The PDK used here is IHP SG13G2 with a modified .lib file: the timing, capacitance and power values were changed, while the .lef, .gds and wire RC files are unchanged. All results below are for the modified .lib, and differ from what the original PDK gives.

[config.mk]
export PLATFORM = ihp-sg13g2
export DESIGN_NAME = serial_adder
export DESIGN_NICKNAME = d
export VERILOG_FILES = /design/src/rtl/serial_adder.sv
export SDC_FILE = /design/constraint.sdc
export NUM_CORES = 1
export LEC_CHECK = 0
export ABC_AREA = 1
export BUFFER_PORTS_ARGS = -buffer_cell sg13g2_buf_2
export CORE_MARGIN = 20
export CORE_UTILIZATION = 43
export DETAILED_ROUTE_END_ITERATION = 10
export LIB_FILES = /design/modified/sg13g2_stdcell_typ_1p20V_25C.lib
export PLACE_DENSITY = 0.62
export SYNTH_ARGS = -nofsm -noshare
export SYNTH_HDL_FRONTEND = slang
export SYNTH_SLANG_ARGS = --single-unit
export TNS_END_PERCENT = 10
[constraint.sdc]
create_clock -name clk -period 0.8 [get_ports clk]
set_input_delay 0.04 -clock clk [delete_from_list [all_inputs] [get_ports clk]]
set_output_delay 0.04 -clock clk [all_outputs]
set_load 0.1 [all_outputs]
[src/rtl/serial_adder.sv]
// Bit-serial adder: one full-adder cell with a registered carry, reused LSB-first over WIDTH cycles.
// A start pulse launches the addition; a done pulse follows, and at that point the sum and carry-out have just been updated.
//
//   state  | meaning
//   IDLE   | waiting for start
//   RUN    | one operand bit pair consumed per clock, busy=1
//   DONE   | one-cycle done pulse; a start here is accepted as in IDLE
module serial_adder #(
   parameter int WIDTH = 8
) (
   input  logic             clk,
   input  logic             rst_n,
   input  logic             start,
   input  logic [WIDTH-1:0] a_in,
   input  logic [WIDTH-1:0] b_in,
   input  logic             cin,
   output logic             busy,
   output logic             done,
   output logic [WIDTH-1:0] sum,
   output logic             cout
);

   localparam int CW = $clog2(WIDTH) + 1;

   typedef enum logic [1:0] {
      S_IDLE = 2'd0,
      S_RUN  = 2'd1,
      S_DONE = 2'd2
   } state_t;

   state_t           r_state;
   state_t           w_state_nxt;

   logic [WIDTH-1:0] r_a_sh;
   logic [WIDTH-1:0] r_b_sh;
   logic [WIDTH-1:0] r_acc;
   logic             r_carry;
   logic [CW-1:0]    r_cnt;
   logic [WIDTH-1:0] r_sum;
   logic             r_cout;

   logic             w_bit;
   logic             w_carry_nxt;
   logic [WIDTH-1:0] w_acc_nxt;
   logic             w_last;
   logic             w_accept;

   assign w_bit       = r_a_sh[0] ^ r_b_sh[0] ^ r_carry;
   assign w_carry_nxt = (r_a_sh[0] & r_b_sh[0]) | (r_carry & (r_a_sh[0] ^ r_b_sh[0]));
   // Shifting the concatenation keeps this valid at WIDTH=1, where acc is just the new bit.
   assign w_acc_nxt   = WIDTH'({w_bit, r_acc} >> 1);
   assign w_last      = (r_cnt == CW'(WIDTH - 1));
   assign w_accept    = start && ((r_state == S_IDLE) || (r_state == S_DONE));

   always_ff @(posedge clk) begin
      if (!rst_n) begin
         r_state <= S_IDLE;
      end else begin
         r_state <= w_state_nxt;
      end
   end

   always_comb begin
      w_state_nxt = r_state;
      case (r_state)
         S_IDLE:  if (start) w_state_nxt = S_RUN;
         S_RUN:   if (w_last) w_state_nxt = S_DONE;
         S_DONE:  w_state_nxt = start ? S_RUN : S_IDLE;
         default: w_state_nxt = S_IDLE;
      endcase
   end

   always_ff @(posedge clk) begin
      if (!rst_n) begin
         r_a_sh  <= '0;
         r_b_sh  <= '0;
         r_acc   <= '0;
         r_carry <= 1'b0;
         r_cnt   <= '0;
         r_sum   <= '0;
         r_cout  <= 1'b0;
      end else if (w_accept) begin
         r_a_sh  <= a_in;
         r_b_sh  <= b_in;
         r_carry <= cin;
         r_cnt   <= '0;
         r_acc   <= '0;
      end else if (r_state == S_RUN) begin
         r_a_sh  <= r_a_sh >> 1;
         r_b_sh  <= r_b_sh >> 1;
         r_carry <= w_carry_nxt;
         r_acc   <= w_acc_nxt;
         r_cnt   <= r_cnt + 1'b1;
         // Results are published only on the last bit, so sum never shows a partial value.
         if (w_last) begin
            r_sum  <= w_acc_nxt;
            r_cout <= w_carry_nxt;
         end
      end
   end

   assign busy = (r_state == S_RUN);
   assign done = (r_state == S_DONE);
   assign sum  = r_sum;
   assign cout = r_cout;

endmodule

[ihp-sg13g2_excerpts/config.mk]
# Some lines of ihp-sg13g2/config.mk
# A value set with ?= is a default, which the design's own settings replace.
export DONT_USE_CELLS += \
sg13g2_lgcp_1 \
sg13g2_sighold \
sg13g2_slgcp_1 \
sg13g2_dfrbp_2
export IO_PLACER_V ?= Metal2
export IO_PLACER_H ?= Metal3
export CORE_MARGIN ?= 17.5
export PLACE_DENSITY ?= 0.65
export MIN_ROUTING_LAYER    ?= Metal2
export MAX_ROUTING_LAYER    ?= Metal5
[ihp-sg13g2_excerpts/tech.lef]
# Some lines of ihp-sg13g2/lef/sg13g2_tech.lef
LAYER Metal1
  TYPE ROUTING ;
  DIRECTION HORIZONTAL ;
  PITCH 0.42 ;
  WIDTH 0.16 ;
END Metal1
LAYER Metal2
  TYPE ROUTING ;
  DIRECTION VERTICAL ;
  PITCH 0.48 ;
  WIDTH 0.20 ;
END Metal2
LAYER Metal3
  TYPE ROUTING ;
  DIRECTION HORIZONTAL ;
  PITCH 0.42 ;
  WIDTH 0.20 ;
END Metal3
LAYER Metal4
  TYPE ROUTING ;
  DIRECTION VERTICAL ;
  PITCH 0.48 ;
  WIDTH 0.20 ;
END Metal4
LAYER Metal5
  TYPE ROUTING ;
  DIRECTION HORIZONTAL ;
  PITCH 0.42 ;
  WIDTH 0.20 ;
END Metal5
# Some lines of ihp-sg13g2/lef/sg13g2_stdcell.lef
SITE CoreSite
  CLASS CORE ;
  SIZE 0.48 BY 3.78 ;
END CoreSite
[ihp-sg13g2_excerpts/setRC.tcl]
# Some lines of ihp-sg13g2/setRC.tcl
# Resistance in kohm and capacitance in pF, per um of wire. Final timing uses extracted values instead.
set_layer_rc -layer Metal2 -resistance 2.53519E-03 -capacitance 1.69121E-04
set_layer_rc -layer Metal3 -resistance 1.54329E-03 -capacitance 1.82832E-04
set_layer_rc -layer Metal4 -resistance 6.31424E-04 -capacitance 1.66454E-04
set_layer_rc -layer Metal5 -resistance 6.84051E-04 -capacitance 8.57431E-05
set_wire_rc -signal -resistance 2.07259E-03 -capacitance 1.73072E-04
set_wire_rc -clock -resistance 2.48603E-03 -capacitance 1.44812E-04
[ihp-sg13g2_excerpts/modified/cells.lib]
/* modified .lib (not the original values) */
/* An excerpt, not the whole library; the values are the modified ones that the flow read. Cells:
   for some kinds of gate, the type with the most total area after synthesis of run 1. Some cells of
   the worst setup path after synthesis of run 1 are included. Delay tables are given for some arcs
   of that path, cut to the rows and columns near its slews and loads. Of an arc's conditions, only
   those that set its delay on the path are kept. Further tables are examples, with their first few
   index points only. Everything else is left out. */
/* /design/modified/sg13g2_stdcell_typ_1p20V_25C.lib (modified) */
library (sg13g2_stdcell_typ_1p20V_25C) {
  delay_model : table_lookup;
  capacitive_load_unit (1,pf);
  leakage_power_unit : "1pW";
  time_unit : "1ns";
  voltage_unit : "1V";
  nom_voltage : 1.2;
  power_lut_template (POWER_7x7ds1) {
    variable_1 : input_transition_time;
    variable_2 : total_output_net_capacitance;
  }
  lu_table_template (TIMING_DELAY_7x7ds1) {
    variable_1 : input_net_transition;
    variable_2 : total_output_net_capacitance;
  }
  power_lut_template (passive_POWER_7x1ds1) {
    variable_1 : input_transition_time;
  }
  cell (sg13g2_a21oi_1) {
    area : 9.072;
    cell_leakage_power : 61.8176;
    pin (Y) {
      direction : "output";
      function : "!((A1*A2)+B1)";
      timing () {
        related_pin : "A1";
        timing_sense : negative_unate;
        timing_type : combinational;
        cell_rise (TIMING_DELAY_7x7ds1) {
          index_1 ("0.0186, 0.0966");
          index_2 ("0.001, 0.0234");
          values ( \
            "0.041281, 0.157259", \
            "0.0639301, 0.185823" \
          );
        }
      }
    }
    pin (A1) {
      direction : "input";
      capacitance : 0.00355643;
      rise_capacitance : 0.00352339;
      fall_capacitance : 0.00358947;
    }
    pin (A2) {
      direction : "input";
      capacitance : 0.0035984;
      rise_capacitance : 0.00365307;
      fall_capacitance : 0.00354373;
    }
    pin (B1) {
      direction : "input";
      capacitance : 0.00339638;
      rise_capacitance : 0.00347958;
      fall_capacitance : 0.00331319;
    }
  }
  cell (sg13g2_a22oi_1) {
    area : 10.8486;
    pin (Y) {
      direction : "output";
      function : "!((A1*A2)+(B1*B2))";
      timing () {
        related_pin : "A1";
        timing_sense : negative_unate;
        timing_type : combinational;
        when : "(A2 * B1)";
        cell_fall (TIMING_DELAY_7x7ds1) {
          index_1 ("0.0966, 0.174, 0.3294");
          index_2 ("0.001, 0.0234");
          values ( \
            "0.0669559, 0.159904", \
            "0.0848907, 0.192825", \
            "0.110144, 0.245359" \
          );
        }
      }
    }
    pin (A1) {
      direction : "input";
      capacitance : 0.00366226;
      rise_capacitance : 0.00363507;
      fall_capacitance : 0.00368945;
    }
    pin (A2) {
      direction : "input";
      capacitance : 0.00365291;
      rise_capacitance : 0.00371353;
      fall_capacitance : 0.00359231;
    }
    pin (B1) {
      direction : "input";
      capacitance : 0.00358469;
      rise_capacitance : 0.00374656;
      fall_capacitance : 0.00342283;
    }
    pin (B2) {
      direction : "input";
      capacitance : 0.00355816;
      rise_capacitance : 0.00363297;
      fall_capacitance : 0.00348336;
    }
  }
  cell (sg13g2_buf_16) {
    area : 45.36;
    cell_leakage_power : 886.65;
    pin (X) {
      direction : "output";
      function : "A";
    }
    pin (A) {
      direction : "input";
      capacitance : 0.0226764;
      rise_capacitance : 0.0230566;
      fall_capacitance : 0.0222961;
    }
  }
  cell (sg13g2_buf_2) {
    area : 9.072;
    pin (X) {
      direction : "output";
      function : "A";
      timing () {
        related_pin : "A";
        timing_sense : positive_unate;
        timing_type : combinational;
        cell_rise (TIMING_DELAY_7x7ds1) {
          index_1 ("0.0186, 0.0966");
          index_2 ("0.078, 0.1296, 0.216");
          values ( \
            "0.10368, 0.14757, 0.221012", \
            "0.127148, 0.171008, 0.244309" \
          );
        }
      }
    }
    pin (A) {
      direction : "input";
      capacitance : 0.00348362;
      rise_capacitance : 0.00354179;
      fall_capacitance : 0.00342544;
    }
  }
  cell (sg13g2_dfrbpq_1) {
    area : 48.9888;
    cell_leakage_power : 444.149;
    pin (Q) {
      direction : "output";
      function : "IQ";
      timing () {
        related_pin : "CLK";
        timing_sense : non_unate;
        timing_type : rising_edge;
        cell_rise (TIMING_DELAY_7x7ds1) {
          index_1 ("0.0186, 0.0966");
          index_2 ("0.001, 0.0234, 0.039");
          values ( \
            "0.117234, 0.166167, 0.198654", \
            "0.145412, 0.194776, 0.227351" \
          );
        }
      }
    }
    pin (CLK) {
      direction : "input";
      capacitance : 0.00360058;
      rise_capacitance : 0.00386016;
      fall_capacitance : 0.00329775;
      internal_power () {
        rise_power (passive_POWER_7x1ds1) {
          index_1 ("0.0186, 0.0966");
          values ( \
            "0.0100526, 0.00970106" \
          );
        }
      }
    }
    pin (D) {
      direction : "input";
      capacitance : 0.00184551;
      rise_capacitance : 0.00183239;
      fall_capacitance : 0.00185864;
    }
    pin (RESET_B) {
      direction : "input";
      capacitance : 0.00661266;
      rise_capacitance : 0.00662557;
      fall_capacitance : 0.00660189;
    }
    ff (IQ,IQN) {
      clear : "RESET_B'";
      clocked_on : "CLK";
      next_state : "D";
    }
  }
  cell (sg13g2_inv_1) {
    area : 5.4432;
    cell_leakage_power : 42.8422;
    pin (Y) {
      direction : "output";
      function : "!(A)";
      timing () {
        related_pin : "A";
        timing_sense : negative_unate;
        timing_type : combinational;
        cell_fall (TIMING_DELAY_7x7ds1) {
          index_1 ("0.0186, 0.0966");
          index_2 ("0.001, 0.0234");
          values ( \
            "0.0133221, 0.0483393", \
            "0.0265884, 0.0789595" \
          );
        }
      }
    }
    pin (A) {
      direction : "input";
      capacitance : 0.0041578;
      rise_capacitance : 0.00423284;
      fall_capacitance : 0.00408278;
    }
  }
  cell (sg13g2_nand2_1) {
    area : 7.2576;
    cell_leakage_power : 37.373;
    pin (Y) {
      direction : "output";
      function : "!(A*B)";
      timing () {
        related_pin : "A";
        timing_sense : negative_unate;
        timing_type : combinational;
        cell_rise (TIMING_DELAY_7x7ds1) {
          index_1 ("0.0186, 0.0966, 0.174");
          index_2 ("0.001, 0.0234");
          values ( \
            "0.0188559, 0.072094", \
            "0.0362756, 0.107496", \
            "0.0449688, 0.135546" \
          );
        }
      }
    }
    pin (A) {
      direction : "input";
      capacitance : 0.00303023;
      rise_capacitance : 0.00307402;
      fall_capacitance : 0.00298643;
    }
    pin (B) {
      direction : "input";
      capacitance : 0.00312703;
      rise_capacitance : 0.00325083;
      fall_capacitance : 0.00300321;
    }
  }
  cell (sg13g2_nor2_1) {
    area : 7.2576;
    cell_leakage_power : 54.7295;
    pin (Y) {
      direction : "output";
      function : "!(A+B)";
      internal_power () {
        related_pin : "B";
        rise_power (POWER_7x7ds1) {
          index_1 ("0.0186, 0.0966, 0.174");
          index_2 ("0.001, 0.0234, 0.039");
          values ( \
            "0.00201821, 0.00239569, 0.00239796", \
            "0.00194284, 0.00216684, 0.00219893", \
            "0.00208206, 0.00214686, 0.00216406" \
          );
        }
      }
    }
    pin (A) {
      direction : "input";
      capacitance : 0.00398329;
      rise_capacitance : 0.00394596;
      fall_capacitance : 0.00402063;
    }
    pin (B) {
      direction : "input";
      capacitance : 0.00382397;
      rise_capacitance : 0.00392053;
      fall_capacitance : 0.0037274;
    }
  }
  cell (sg13g2_nor2_2) {
    area : 10.8864;
    pin (Y) {
      direction : "output";
      function : "!(A+B)";
      timing () {
        related_pin : "B";
        timing_sense : negative_unate;
        timing_type : combinational;
        cell_rise (TIMING_DELAY_7x7ds1) {
          index_1 ("0.0186, 0.0966, 0.174");
          index_2 ("0.001, 0.0234, 0.039");
          values ( \
            "0.0201896, 0.0645562, 0.0942338", \
            "0.0335302, 0.0866073, 0.116951", \
            "0.0403949, 0.105048, 0.138076" \
          );
        }
      }
    }
    pin (A) {
      direction : "input";
      capacitance : 0.00760235;
      rise_capacitance : 0.00754246;
      fall_capacitance : 0.00766224;
    }
    pin (B) {
      direction : "input";
      capacitance : 0.00734166;
      rise_capacitance : 0.00753397;
      fall_capacitance : 0.00714934;
    }
  }
  cell (sg13g2_o21ai_1) {
    area : 9.072;
    cell_leakage_power : 98.7792;
    pin (Y) {
      direction : "output";
      function : "!((A1+A2)*B1)";
      timing () {
        related_pin : "A1";
        timing_sense : negative_unate;
        timing_type : combinational;
        cell_rise (TIMING_DELAY_7x7ds1) {
          index_1 ("0.0186, 0.0966");
          index_2 ("0.001, 0.0234");
          values ( \
            "0.0568153, 0.190083", \
            "0.0810461, 0.217627" \
          );
        }
      }
      internal_power () {
        related_pin : "B1";
        rise_power (POWER_7x7ds1) {
          index_1 ("0.0186, 0.0966, 0.174");
          index_2 ("0.001, 0.0234");
          values ( \
            "0.00286539, 0.00373432", \
            "0.0026059, 0.00333497", \
            "0.00285678, 0.00309022" \
          );
        }
      }
    }
    pin (A1) {
      direction : "input";
      capacitance : 0.00360756;
      rise_capacitance : 0.00370667;
      fall_capacitance : 0.00350844;
    }
    pin (A2) {
      direction : "input";
      capacitance : 0.00357444;
      rise_capacitance : 0.00377447;
      fall_capacitance : 0.00337442;
    }
    pin (B1) {
      direction : "input";
      capacitance : 0.0034343;
      rise_capacitance : 0.00353059;
      fall_capacitance : 0.00333801;
    }
  }
  cell (sg13g2_tiehi) {
    area : 7.2576;
    cell_leakage_power : 52.8402;
    pin (L_HI) {
      direction : "output";
      function : "1";
    }
  }
}
Results with the modified .lib:
* Word level (Yosys, flattened, before mapping)
Cells that the tools add are included.
** Storage, ports and cells
- Word-level logic and storage cells :: 38
- Flip-flop bits (word level) :: 40
- Input bits :: 20
- Output and inout port bits :: 11
** Cells by class
- Reduce and logical (&&, ||, !) cells :: 7
- Bitwise gates (word level) :: 7
- Eq/ne operators :: 5
- Add/sub/neg operators :: 1
- Multiplexer cells :: 10
** Operators by type and width (number)
- 2-to-1 mux 8 bit :: 4
- one-hot mux 2 bit (3 select lines) :: 1
- adder 4 x 1 -> 4 bit, second input constant :: 1
- == test 4 x 3 -> 1 bit, second input constant :: 1
- 2-to-1 mux 2 bit :: 2
- 2-to-1 mux 1 bit :: 3
- AND reduction 3 bit :: 1
- AND 1 bit :: 2
- == test 2 x 1 -> 1 bit, second input constant :: 1
- == test 2 bit, second input constant :: 1
- zero test 2 bit :: 1
- inequality test 2 x 1 -> 1 bit, second input constant :: 1
- inequality test 2 bit, second input constant :: 1
- NOT 1 bit :: 2
- AND reduction 2 bit :: 1
- nonzero test 2 bit :: 1
- OR reduction 2 bit :: 1
- bitwise XOR 1 bit :: 2
- logical AND 1 bit :: 1
- logical OR 1 bit :: 1
- OR 1 bit :: 1

* Longest topological paths before layout
Gate-level depths: netlist of run 1.
- Depth after elaboration :: 5
- Gate-level depth with buffers :: 8

* Least setup slack after synthesis of run 1
OpenSTA, ideal clock, no wires.
- Path kind :: register to register
- Start point :: reg r_state[0]
- End point :: reg r_a_sh[0]
- Stages on the path, launching flop included :: 6
- Data required time :: 0.707 ns
- Slack :: 0.135 ns
- Arrival :: 0.572 ns
- Period minus slack after synthesis :: 0.665 ns
- Library setup time :: 0.093 ns
- Cells stage by stage :: dfrbpq_1 > inv_1 > nor2_2 > buf_2 > a22oi_1 > a21oi_1
** Between the ends
- Elaborated cells on any way between the ends :: 7
- Those cells by class :: 2 x eq/ne; 1 x mux; 4 x reduce/logical
** RTL lines
- start, declared :: line 31 : state_t r_state;
- start signal, assigned :: line 59 : r_state <= w_state_nxt;
- == test 2 x 1 -> 1 bit
- net busy :: line 17 : output logic busy,
- nonzero test 2 bit (no source line)
- end signal, assigned :: line 83 : r_a_sh <= a_in;
- end signal, assigned :: line 89 : r_a_sh <= r_a_sh >> 1;
- end, declared :: line 34 : logic [WIDTH-1:0] r_a_sh;
The timed path passes the listed nets, and every way through them passes these cells.
A chain may end at the register's enable or synchronous reset.

* Final worst setup path of run 1
- Start point :: reg r_state[0]
- End point :: reg r_sum[4] (netlist: sum[4])
** Between the ends
- Word-level cells in the longest chain between the ends :: 5
- Elaborated cells on any way between the ends :: 7
- Those cells by class :: 2 x eq/ne; 1 x bitwise; 4 x reduce/logical
** Ends and longest elaborated chain
- == test 2 bit or zero test 2 bit (tied branches) :: line 53 : assign w_accept = start && ((r_state == S_IDLE) || (r_state == S_DONE));
- logical OR 1 bit :: line 53
- logical AND 1 bit :: line 53
- NOT 1 bit (no source line)
- AND reduction 3 bit (no source line) (*)
- end signal, assigned :: line 96 : r_sum <= w_acc_nxt;
- end, declared :: line 39 : logic [WIDTH-1:0] r_sum;
Mark *: on every way between the ends. The rest lies on a longest branch, timed or not.

* Cells and area after synthesis of run 1, for the excerpt's cell types
** Instances and area
- dfrbpq_1 :: number 39, area 1910.6 um^2
- nor2_1 :: number 61, area 442.7 um^2
- nor2_2 :: number 10, area 108.9 um^2
- o21ai_1 :: number 11, area 99.8 um^2
- inv_1 :: number 12, area 65.3 um^2
- nand2_1 :: number 9, area 65.3 um^2
- a21oi_1 :: number 7, area 63.5 um^2
- buf_16 :: number 1, area 45.4 um^2
- buf_2 :: number 5, area 45.4 um^2
- a22oi_1 :: number 4, area 43.4 um^2
- tiehi :: number 1, area 7.3 um^2
- types not in the excerpt (11) :: number 54, area 551.6 um^2
- all cells :: number 214, area 3449.0 um^2

* Slew, load and delay along the worst setup path after synthesis of run 1
OpenSTA, ideal clock, no wires.
** Start of the path
- Path kind :: register to register
- Launch clock arrival :: 0.0000 ns
** Arc by arc
- dfrbpq_1 :: pins CLK->Q, edge in and out rise->rise, input slew 0.0000 ns, output load 0.0191 pF, arc delay 0.1499 ns
- inv_1 :: pins A->Y, edge in and out rise->fall, input slew 0.0649 ns, output load 0.0129 pF, arc delay 0.0453 ns
- nor2_2 :: pins B->Y, edge in and out fall->rise, input slew 0.0357 ns, output load 0.0173 pF, arc delay 0.0569 ns
- buf_2 :: pins A->X, edge in and out rise->rise, input slew 0.0588 ns, output load 0.1347 pF, arc delay 0.1640 ns
- a22oi_1 :: pins A1->Y, edge in and out rise->fall, input slew 0.1718 ns, output load 0.0036 pF, arc delay 0.0968 ns
- a21oi_1 :: pins A1->Y, edge in and out fall->rise, input slew 0.0650 ns, output load 0.0018 pF, arc delay 0.0592 ns
** End of the path
- Arrival :: 0.5721 ns
- Data required time :: 0.7068 ns
- Slack :: 0.1347 ns

Results with the modified .lib:
==> results.json, run 1 <==
{
  "status": "finished, final reports clean",
  "max-cap-violations": 0,
  "detail-route-antenna-nets": 0,
  "grt_start_max_net_pins": 9,
  "synth_top_area_share_pct": 55.4,
  "hold_viol": 0,
  "drt-total-wl_mm": 5.80,
  "power_leakage_nw": 191,
  "stdcell_area_mm2": 0.00415,
  "ctsHoldBuffers": 0,
  "synth_xor_area_share_pct": 0,
  "start_util_pct": 46.5,
  "power_density_mw_per_mm2": 982,
  "finalNetCount": 319,
  "nWellTaps": 0,
  "synth.area.top_cells": "dfrbpq_1, nor2_1, nor3_1",
  "syn-cell-area_mm2": 0.00345,
  "cp_top_family": "simple AND/OR/NAND/NOR gates",
  "die_h_um": 130,
  "chipWidth_um": 130,
  "clk_latency_ns": 0.14,
  "gr-total-overflow": 0,
  "wire_per_inst_um": 19.5,
  "rows": 22,
  "min_period_ns": 0.691,
  "finalSetupViolCount": 0,
  "dpl.hpwl_mm": 4.62,
  "drv_fanout": 0,
  "root_buffer": "buf_4",
  "ioPinCount": 31,
  "slew_headroom_pct": 94.4,
  "metal3WireLength_mm": 2.67,
  "synth.distinct_cells": 22,
  "placed_cells": 288,
  "layout-drive-gt1-share_pct": 22.8,
  "grt_util_all_layers_pct": 5.34,
  "firstDrtPassIters": 4,
  "slowest_stage": "dfrbpq_1",
  "final_cell_mix": "nor2_1, dfrbpq_1, tiehi",
  "fin_crit_sh_pct": 86.4,
  "instances_no_fill": 298,
  "crit_fanout": 8,
  "grt_pass1_wl_mm": 9.62,
  "first_global_vias": 1610,
  "portBuffers": 30,
  "clock_sinks": 39,
  "fin_tns_setup_ns": 0,
  "tightest_slew_ns": 0.141,
  "arrival_ns": 0.74,
  "end_kind": "register",
  "nFillCells": 432,
  "finClkSkew_ns": 0.00379,
  "path_buf_inv": 2,
  "hold_path_class": "input port to register",
  "cts_tree": "done",
  "slew_viol_final": 0,
  "clk_path_buf_depth": 2,
  "vdd.ir_drop.worst_v": 0.00695,
  "seq_area_frac_synth_pct": 55.4,
  "synth_comb_area_leader": "simple AND/OR/NAND/NOR gates",
  "synth_compound_area_share_pct": 7.26,
  "antenna_cells": 0,
  "gp_congestion": 0.479,
  "numCtsBuffers": 9,
  "cp_data_required_time_ns": 0.85,
  "final_common_cell": "nor2_1",
  "core_mm2": 0.00742,
  "cts.repair.resized": 0,
  "timing.critical_path.cells": "inv_1 -> nor2_2 -> nand2_2 -> buf_1 -> nor2_1 -> nor3_1",
  "avgSynthCellArea_um2": 16.1,
  "yosysTopAreaCell": "dfrbpq_1",
  "routed-wl-metal4_um": 26,
  "max_stage_delay_ns": 0.17,
  "path_class": "register to register",
  "postSynthCellCount": 214,
  "wl_metal2_mm": 3.10,
  "crit_path_start_kind": "register",
  "yosysWarnings": 1,
  "max_freq_mhz": 1450,
  "antenna_found_initial": 0,
  "synth_simple_gate_area_share_pct": 31.2,
  "cts_max_level": 3,
  "vias": 1450,
  "rsz0062_at_grt": "no",
  "muxShareOfSynthArea_pct": 0,
  "placed_area_mm2": 0.00401,
  "cts_setup_buffers": 0,
  "layout-area-overhead-vs-synth_pct": 20.4,
  "clk_pin_slew_ns": 0.03,
  "drc_errors": 0,
  "drtIter0Drc": 64,
  "die-area_mm2": 0.0168,
  "vias_per_cell": 4.87,
  "synth.ff_latch_count": 39
}
[area by class of cell]
type | count | area, um2 | area share (%)
Tie cell | 39 | 283 | 6.82
Multi-Input combinational cell | 151 | 1330 | 32.0
Inverter | 14 | 83.5 | 2.01
Clock buffer | 10 | 140 | 3.37
Timing Repair Buffer | 45 | 406 | 9.79
Sequential cell | 39 | 1910 | 46.0
[final timing paths]
| kind | cells after the start | to | startpoint | slack [ns] |
|---|---|---|---|---|
| setup / recovery | 6 | sum[4] | r_state[0] | 0.11 |
| hold / removal | 3 | sum[7] | rst_n | 0.04 |
| setup reg to reg | 6 | sum[4] | r_state[0] | 0.11 |
| hold reg to reg | 2 | sum[2] | sum[2] | 0.22 |
[sequential cells by signal (all words and copies together), names as in the netlist]
name	flops
sum	8
r_carry	1
r_state	2
r_acc	7
r_b_sh	8
r_cnt	4
cout	1
r_a_sh	8
[stage by stage]
step | total power [W] | hold WS [ns] | setup slack [ns] | utilization [%]
after floorplan | 0.00290 | 0.145 | 0.135 | -
after global placement | 0.00300 | 0.176 | 0.117 | 54.0
after detailed placement | 0.00301 | 0.179 | 0.111 | 54.0
after CTS | 0.00412 | 0.0298 | 0.101 | 55.9
after global routing | 0.00424 | 0.0366 | 0.0258 | 55.9
final | 0.00408 | 0.0379 | 0.109 | 55.9
[kinds of logic (layout without fill, tap and decap cells)]
logic type | Yosys count | after routing
other | 1 | 39
DFF | 39 | 39
and+or+nand+nor | 126 | 126
buffers and inverters | 23 | 69
AOI/OAI and AO/OA | 25 | 25
[where the power goes]
group | switching [W] | internal [W]
Sequential | 0.0000427 | 0.00252
Clock | 0.000508 | 0.000585
Combinational | 0.000261 | 0.000166
[synth_stat cells, drive strengths merged]
cell and instances:
a22oi 4, tiehi 1, o21ai 11, nand2 13
nor3 26, a21oi 10, buf 9, dfrbpq 39
nor2 71, inv 14, nor2b 11, nand2b 5
[per-layer routing]
| metal | up-vias | global-route usage (%) | share of wire, % |
|---|---|---|---|
| Metal5 | - | 0 | 0 |
| Metal3 | 8 | 9.14 | 46 |
| Metal2 | 594 | 12.6 | 53 |
| Metal4 | 0 | 0 | 0.45 |
| Metal1 | 848 | - | - |
[worst register-to-register path, delay by kind of cell, from the launching register on]
family	cells	stage delay (ns)
buf+inv	2	0.15
simple gates	4	0.28
flops	1	0.17
Note: power is estimated with default switching activity, not from simulation.
==> run 2: changes to the inputs <==
- clock period: 0.8 -> 0.89 ns (I/O delays scaled with it)
Results with the modified .lib:
==> results.json, run 2 (same netlist as run 1, synthesis figures left out) <==
{
  "fin_tns_setup_ns": 0,
  "rsz0062_at_grt": "no",
  "postLayoutSetupSlackWorst_ns": 0.114,
  "tightest_slew_ns": 0.168,
  "vias_per_cell": 4.81,
  "min_period_ns": 0.776,
  "arrival_ns": 0.73,
  "root_buffer": "buf_4",
  "portBuffers": 30,
  "antenna_found_initial": 0,
  "cts_setup_buffers": 0,
  "final_cell_mix": "nor2_1, dfrbpq_1, tiehi",
  "detail-route-antenna-nets": 0,
  "vias": 1433,
  "power_frac_comb_pct": 10.1,
  "drc_errors": 0,
  "placed_cells": 288,
  "clk_latency_ns": 0.14,
  "die_h_um": 130,
  "die-area_mm2": 0.0168,
  "power_density_mw_per_mm2": 883,
  "path_class": "register to primary output",
  "ctsHoldBuffers": 0,
  "core_mm2": 0.00742,
  "dp_slack_ns": 0.179,
  "gr-total-overflow": 0,
  "layout-area-overhead-vs-synth_pct": 19.8,
  "max_stage_delay_ns": 0.17,
  "slew_headroom_pct": 93.3,
  "netSwitchingPower_w": 0.000722,
  "numCtsBuffers": 9,
  "clk_pin_slew_ns": 0.03,
  "cts.repair.resized": 0,
  "first_global_vias": 1539,
  "clkPwrFrac_pct": 26.9,
  "vdd.ir_drop.worst_v": 0.0104,
  "grt_util_all_layers_pct": 5.17,
  "clock_sinks": 39,
  "cp_data_required_time_ns": 0.85,
  "finalCoreUtilization_pct": 55.6,
  "dpl.hpwl_mm": 4.50,
  "instances_no_fill": 298,
  "firstDrtPassIters": 4,
  "antenna_cells": 0,
  "hold_path_class": "input port to register",
  "crit_fanout": 8,
  "gp_congestion": 0.478,
  "chipWidth_um": 130,
  "max-cap-violations": 0,
  "ioPinCount": 31,
  "hold_viol": 0,
  "timing.critical_path.cells": "inv_1 -> nor2_2 -> buf_1 -> buf_2",
  "max_freq_mhz": 1290,
  "crit_path_start_kind": "register",
  "slowest_stage": "dfrbpq_1",
  "power_leakage_nw": 190,
  "cts_max_level": 3,
  "end_kind": "primary output",
  "grt_start_max_net_pins": 9,
  "clk_path_buf_depth": 2,
  "grt_pass1_wl_mm": 9.06,
  "drv_fanout": 0,
  "power_switching_share_pct": 19.8,
  "status": "finished, final reports clean",
  "rows": 22,
  "finClkSkew_ns": 0.00302,
  "start_util_pct": 46.5,
  "seqPwrFrac_pct": 63.0,
  "final_common_cell": "nor2_1",
  "fin_crit_sh_pct": 87.2,
  "drt-total-wl_mm": 5.73,
  "p_int_w": 0.00293,
  "cp_top_family": "buffers and inverters",
  "nWellTaps": 0,
  "finalSetupViolCount": 0,
  "layout-drive-gt1-share_pct": 22.8,
  "slew_viol_final": 0,
  "wire_per_inst_um": 19.2,
  "cts_tree": "done",
  "path_buf_inv": 3,
  "drtIter0Drc": 44,
  "finalNetCount": 319
}
==> run 2: layout make-up <==
type | instances | area [um2]
Inverter | 14 | 83.5
Fill cell | 447 | 3290
Clock buffer | 10 | 140
Timing Repair Buffer | 45 | 386
Sequential cell | 39 | 1910
Tie cell | 39 | 283
Multi-Input combinational cell | 151 | 1330
==> run 2: worst register-to-register path: stages (launching register included) <==
cell and delay, ns:
dfrbpq_1 0.17, inv_1 0.05, nor2_2 0.08, nand2_2 0.12, buf_1 0.12, nor2_1 0.06, nor3_1 0.03
==> run 2: path summary, 6_finish.rpt <==
check                           slack, ns  depth (start not counted)  startpoint          to
worst max register to register       0.17                          6  r_state[0]        cout
worst max-delay path                 0.11                          4  r_state[0]        busy
worst min-delay path                 0.04                          3       rst_n  r_state[0]
worst min register to register       0.22                          2      sum[5]      sum[5]
==> run 2: through the flow <==
| stage | area [um2] | total power, W | hold WS [ns] |
|---|---|---|---|
| 2_1_floorplan | 3720 | 0.00260 | 0.150 |
| 3_3_place_gp | 3990 | 0.00268 | 0.179 |
| 3_5_place_dp | 3990 | 0.00268 | 0.179 |
| 4_1_cts | 4130 | 0.00368 | 0.0308 |
| 5_1_grt | 4130 | 0.00378 | 0.0269 |
| 6_report | 4130 | 0.00365 | 0.0358 |
==> run 2: power groups by stage <==
| stage | registers (W) | logic, W | clock network, W |
|---|---|---|---|
| finish | 0.00230 | 0.000367 | 0.000982 |
| global route | 0.00230 | 0.000411 | 0.00107 |
| CTS | 0.00230 | 0.000369 | 0.00101 |
| detailed placement | 0.00232 | 0.000367 | 0 |
| global placement | 0.00231 | 0.000366 | 0 |
| floorplan | 0.00231 | 0.000297 | 0 |
==> run 2: metal layers <==
layer   wire length (um)  track usage (%)
Metal2              3040             11.7
Metal3              2680             9.28
Metal4                 8                0
Metal5                 0                0
==> run 3: changes to the inputs <==
- RECOVER_POWER: not set -> 25
Results with the modified .lib:
==> results.json, run 3 (same netlist as run 1, synthesis figures left out) <==
{
  "hold_end": "r_state[0]",
  "layout-area-overhead-vs-synth_pct": 19.1,
  "cts.repair.resized": 0,
  "max-cap-violations": 0,
  "fin_tns_setup_ns": 0,
  "gp_congestion": 0.478,
  "drtIter0Drc": 45,
  "wire_per_inst_um": 19.2,
  "firstDrtPassIters": 4,
  "finClkSkew_ns": 0.00326,
  "drt-total-wl_mm": 5.72,
  "finalNetCount": 319,
  "dpl.hpwl_mm": 4.50,
  "detail-route-antenna-nets": 0,
  "antenna_found_initial": 0,
  "placed_cells": 288,
  "r2r_start": "r_state[0]",
  "layout-drive-gt1-share_pct": 19.1,
  "fin_crit_sh_pct": 86.7,
  "first_global_vias": 1539,
  "grt_util_all_layers_pct": 5.17,
  "cp_top_family": "simple AND/OR/NAND/NOR gates",
  "max_freq_mhz": 1300,
  "max_stage_delay_ns": 0.17,
  "portBuffers": 30,
  "cts_setup_buffers": 0,
  "cp_data_required_time_ns": 0.94,
  "power_density_mw_per_mm2": 887,
  "grt_start_max_net_pins": 9,
  "highest_layer": "Metal4",
  "min_period_ns": 0.772,
  "slowest_stage": "dfrbpq_1",
  "final_cell_mix": "nor2_1, dfrbpq_1, tiehi",
  "rows": 22,
  "instances_no_fill": 298,
  "hold_viol": 0,
  "crit_path_start_kind": "register",
  "ctsHoldBuffers": 0,
  "power_leakage_nw": 190,
  "r2r_slack_ns": 0.12,
  "drv_fanout": 0,
  "vias": 1442,
  "tightest_slew_ns": 0.261,
  "metal3WireLength_mm": 2.70,
  "hold_start": "rst_n",
  "r2r_cells": 6,
  "drc_errors": 0,
  "crit_fanout": 8,
  "core_mm2": 0.00742,
  "start_util_pct": 46.5,
  "finalSetupViolCount": 0,
  "grt_pass1_wl_mm": 9.06,
  "status": "finished, final reports clean",
  "slew_headroom_pct": 89.6,
  "final_common_cell": "nor2_1",
  "ioPinCount": 31,
  "cts_max_level": 3,
  "clock_sinks": 39,
  "die-area_mm2": 0.0168,
  "rsz0062_at_grt": "no",
  "clk_path_buf_depth": 2,
  "path_buf_inv": 2,
  "vdd.ir_drop.worst_v": 0.0104,
  "die_h_um": 130,
  "root_buffer": "buf_4",
  "whs_ns": 0.0385,
  "clk_pin_slew_ns": 0.03,
  "gr-total-overflow": 0,
  "nWellTaps": 0,
  "end_kind": "register",
  "timing.critical_path.cells": "inv_1 -> nor2_2 -> nand2_1 -> buf_1 -> nor2_1 -> nor3_1",
  "antenna_cells": 0,
  "clk_latency_ns": 0.14,
  "path_class": "register to register",
  "regToRegEndpoint": "cout",
  "routed-wl-metal4_um": 11,
  "chipWidth_um": 130,
  "cts_tree": "done",
  "slew_viol_final": 0,
  "hold_path_class": "input port to register",
  "vias_per_cell": 4.84,
  "finalCoreUtilization_pct": 55.4,
  "wl_metal2_mm": 3.01,
  "numCtsBuffers": 9,
  "arrival_ns": 0.82,
  "holdPathStages": 3
}
## run 3: cell count changes in the layout (fill, tap and decap cells not counted)
| cell | delta |
|---|---|
| nand2_2 | -1 |
| buf_2 | -10 |
| buf_1 | +10 |
| nand2_1 | +1 |
## run 3: worst max-delay path by stage
stage	end	start	slack, ns	cells after the start
final	cout	r_state[0]	0.12	6
after global routing	busy	r_state[0]	0.05	4
after CTS	busy	r_state[0]	0.1	4
after detailed placement	cout	r_cnt[0]	0.18	6
after global placement	cout	r_cnt[0]	0.18	6
after floorplan	r_a_sh[0]	r_state[0]	0.22	5
## run 3: layout make-up
type	count	area [um2]
Clock buffer	10	140
Sequential cell	39	1910
Timing Repair Buffer	45	368
Multi-Input combinational cell	151	1320
Inverter	14	83.5
Tie cell	39	283
Fill cell	446	3310
## run 3: power breakdown
group          total [W]  switching, W  internal, W
Clock           0.000981      0.000455     0.000526
Combinational   0.000367      0.000229     0.000138
Sequential       0.00230     0.0000375      0.00226
Total            0.00365      0.000721      0.00293
## run 3: per-stage QoR
stage | setup WS (ns) | area (um2) | total power (W)
floorplan | 0.225 | 3720 | 0.00260
global placement | 0.177 | 3990 | 0.00268
detailed placement | 0.179 | 3990 | 0.00268
CTS | 0.0969 | 4130 | 0.00368
global route | 0.0546 | 4110 | 0.00378
finish | 0.118 | 4110 | 0.00365
## run 3: worst register-to-register path: cells and delay by family, from the launching register on
family                 cells  stage delay, ns
AND/OR/NAND/NOR            4            0.34
flip-flops                 1            0.17
buffers and inverters      2            0.18
## run 3: metal layers
metal	track usage, %	up-vias
Metal2	11.7	592
Metal1	-	846
Metal4	0	0
Metal3	9.28	4
Metal5	0	-
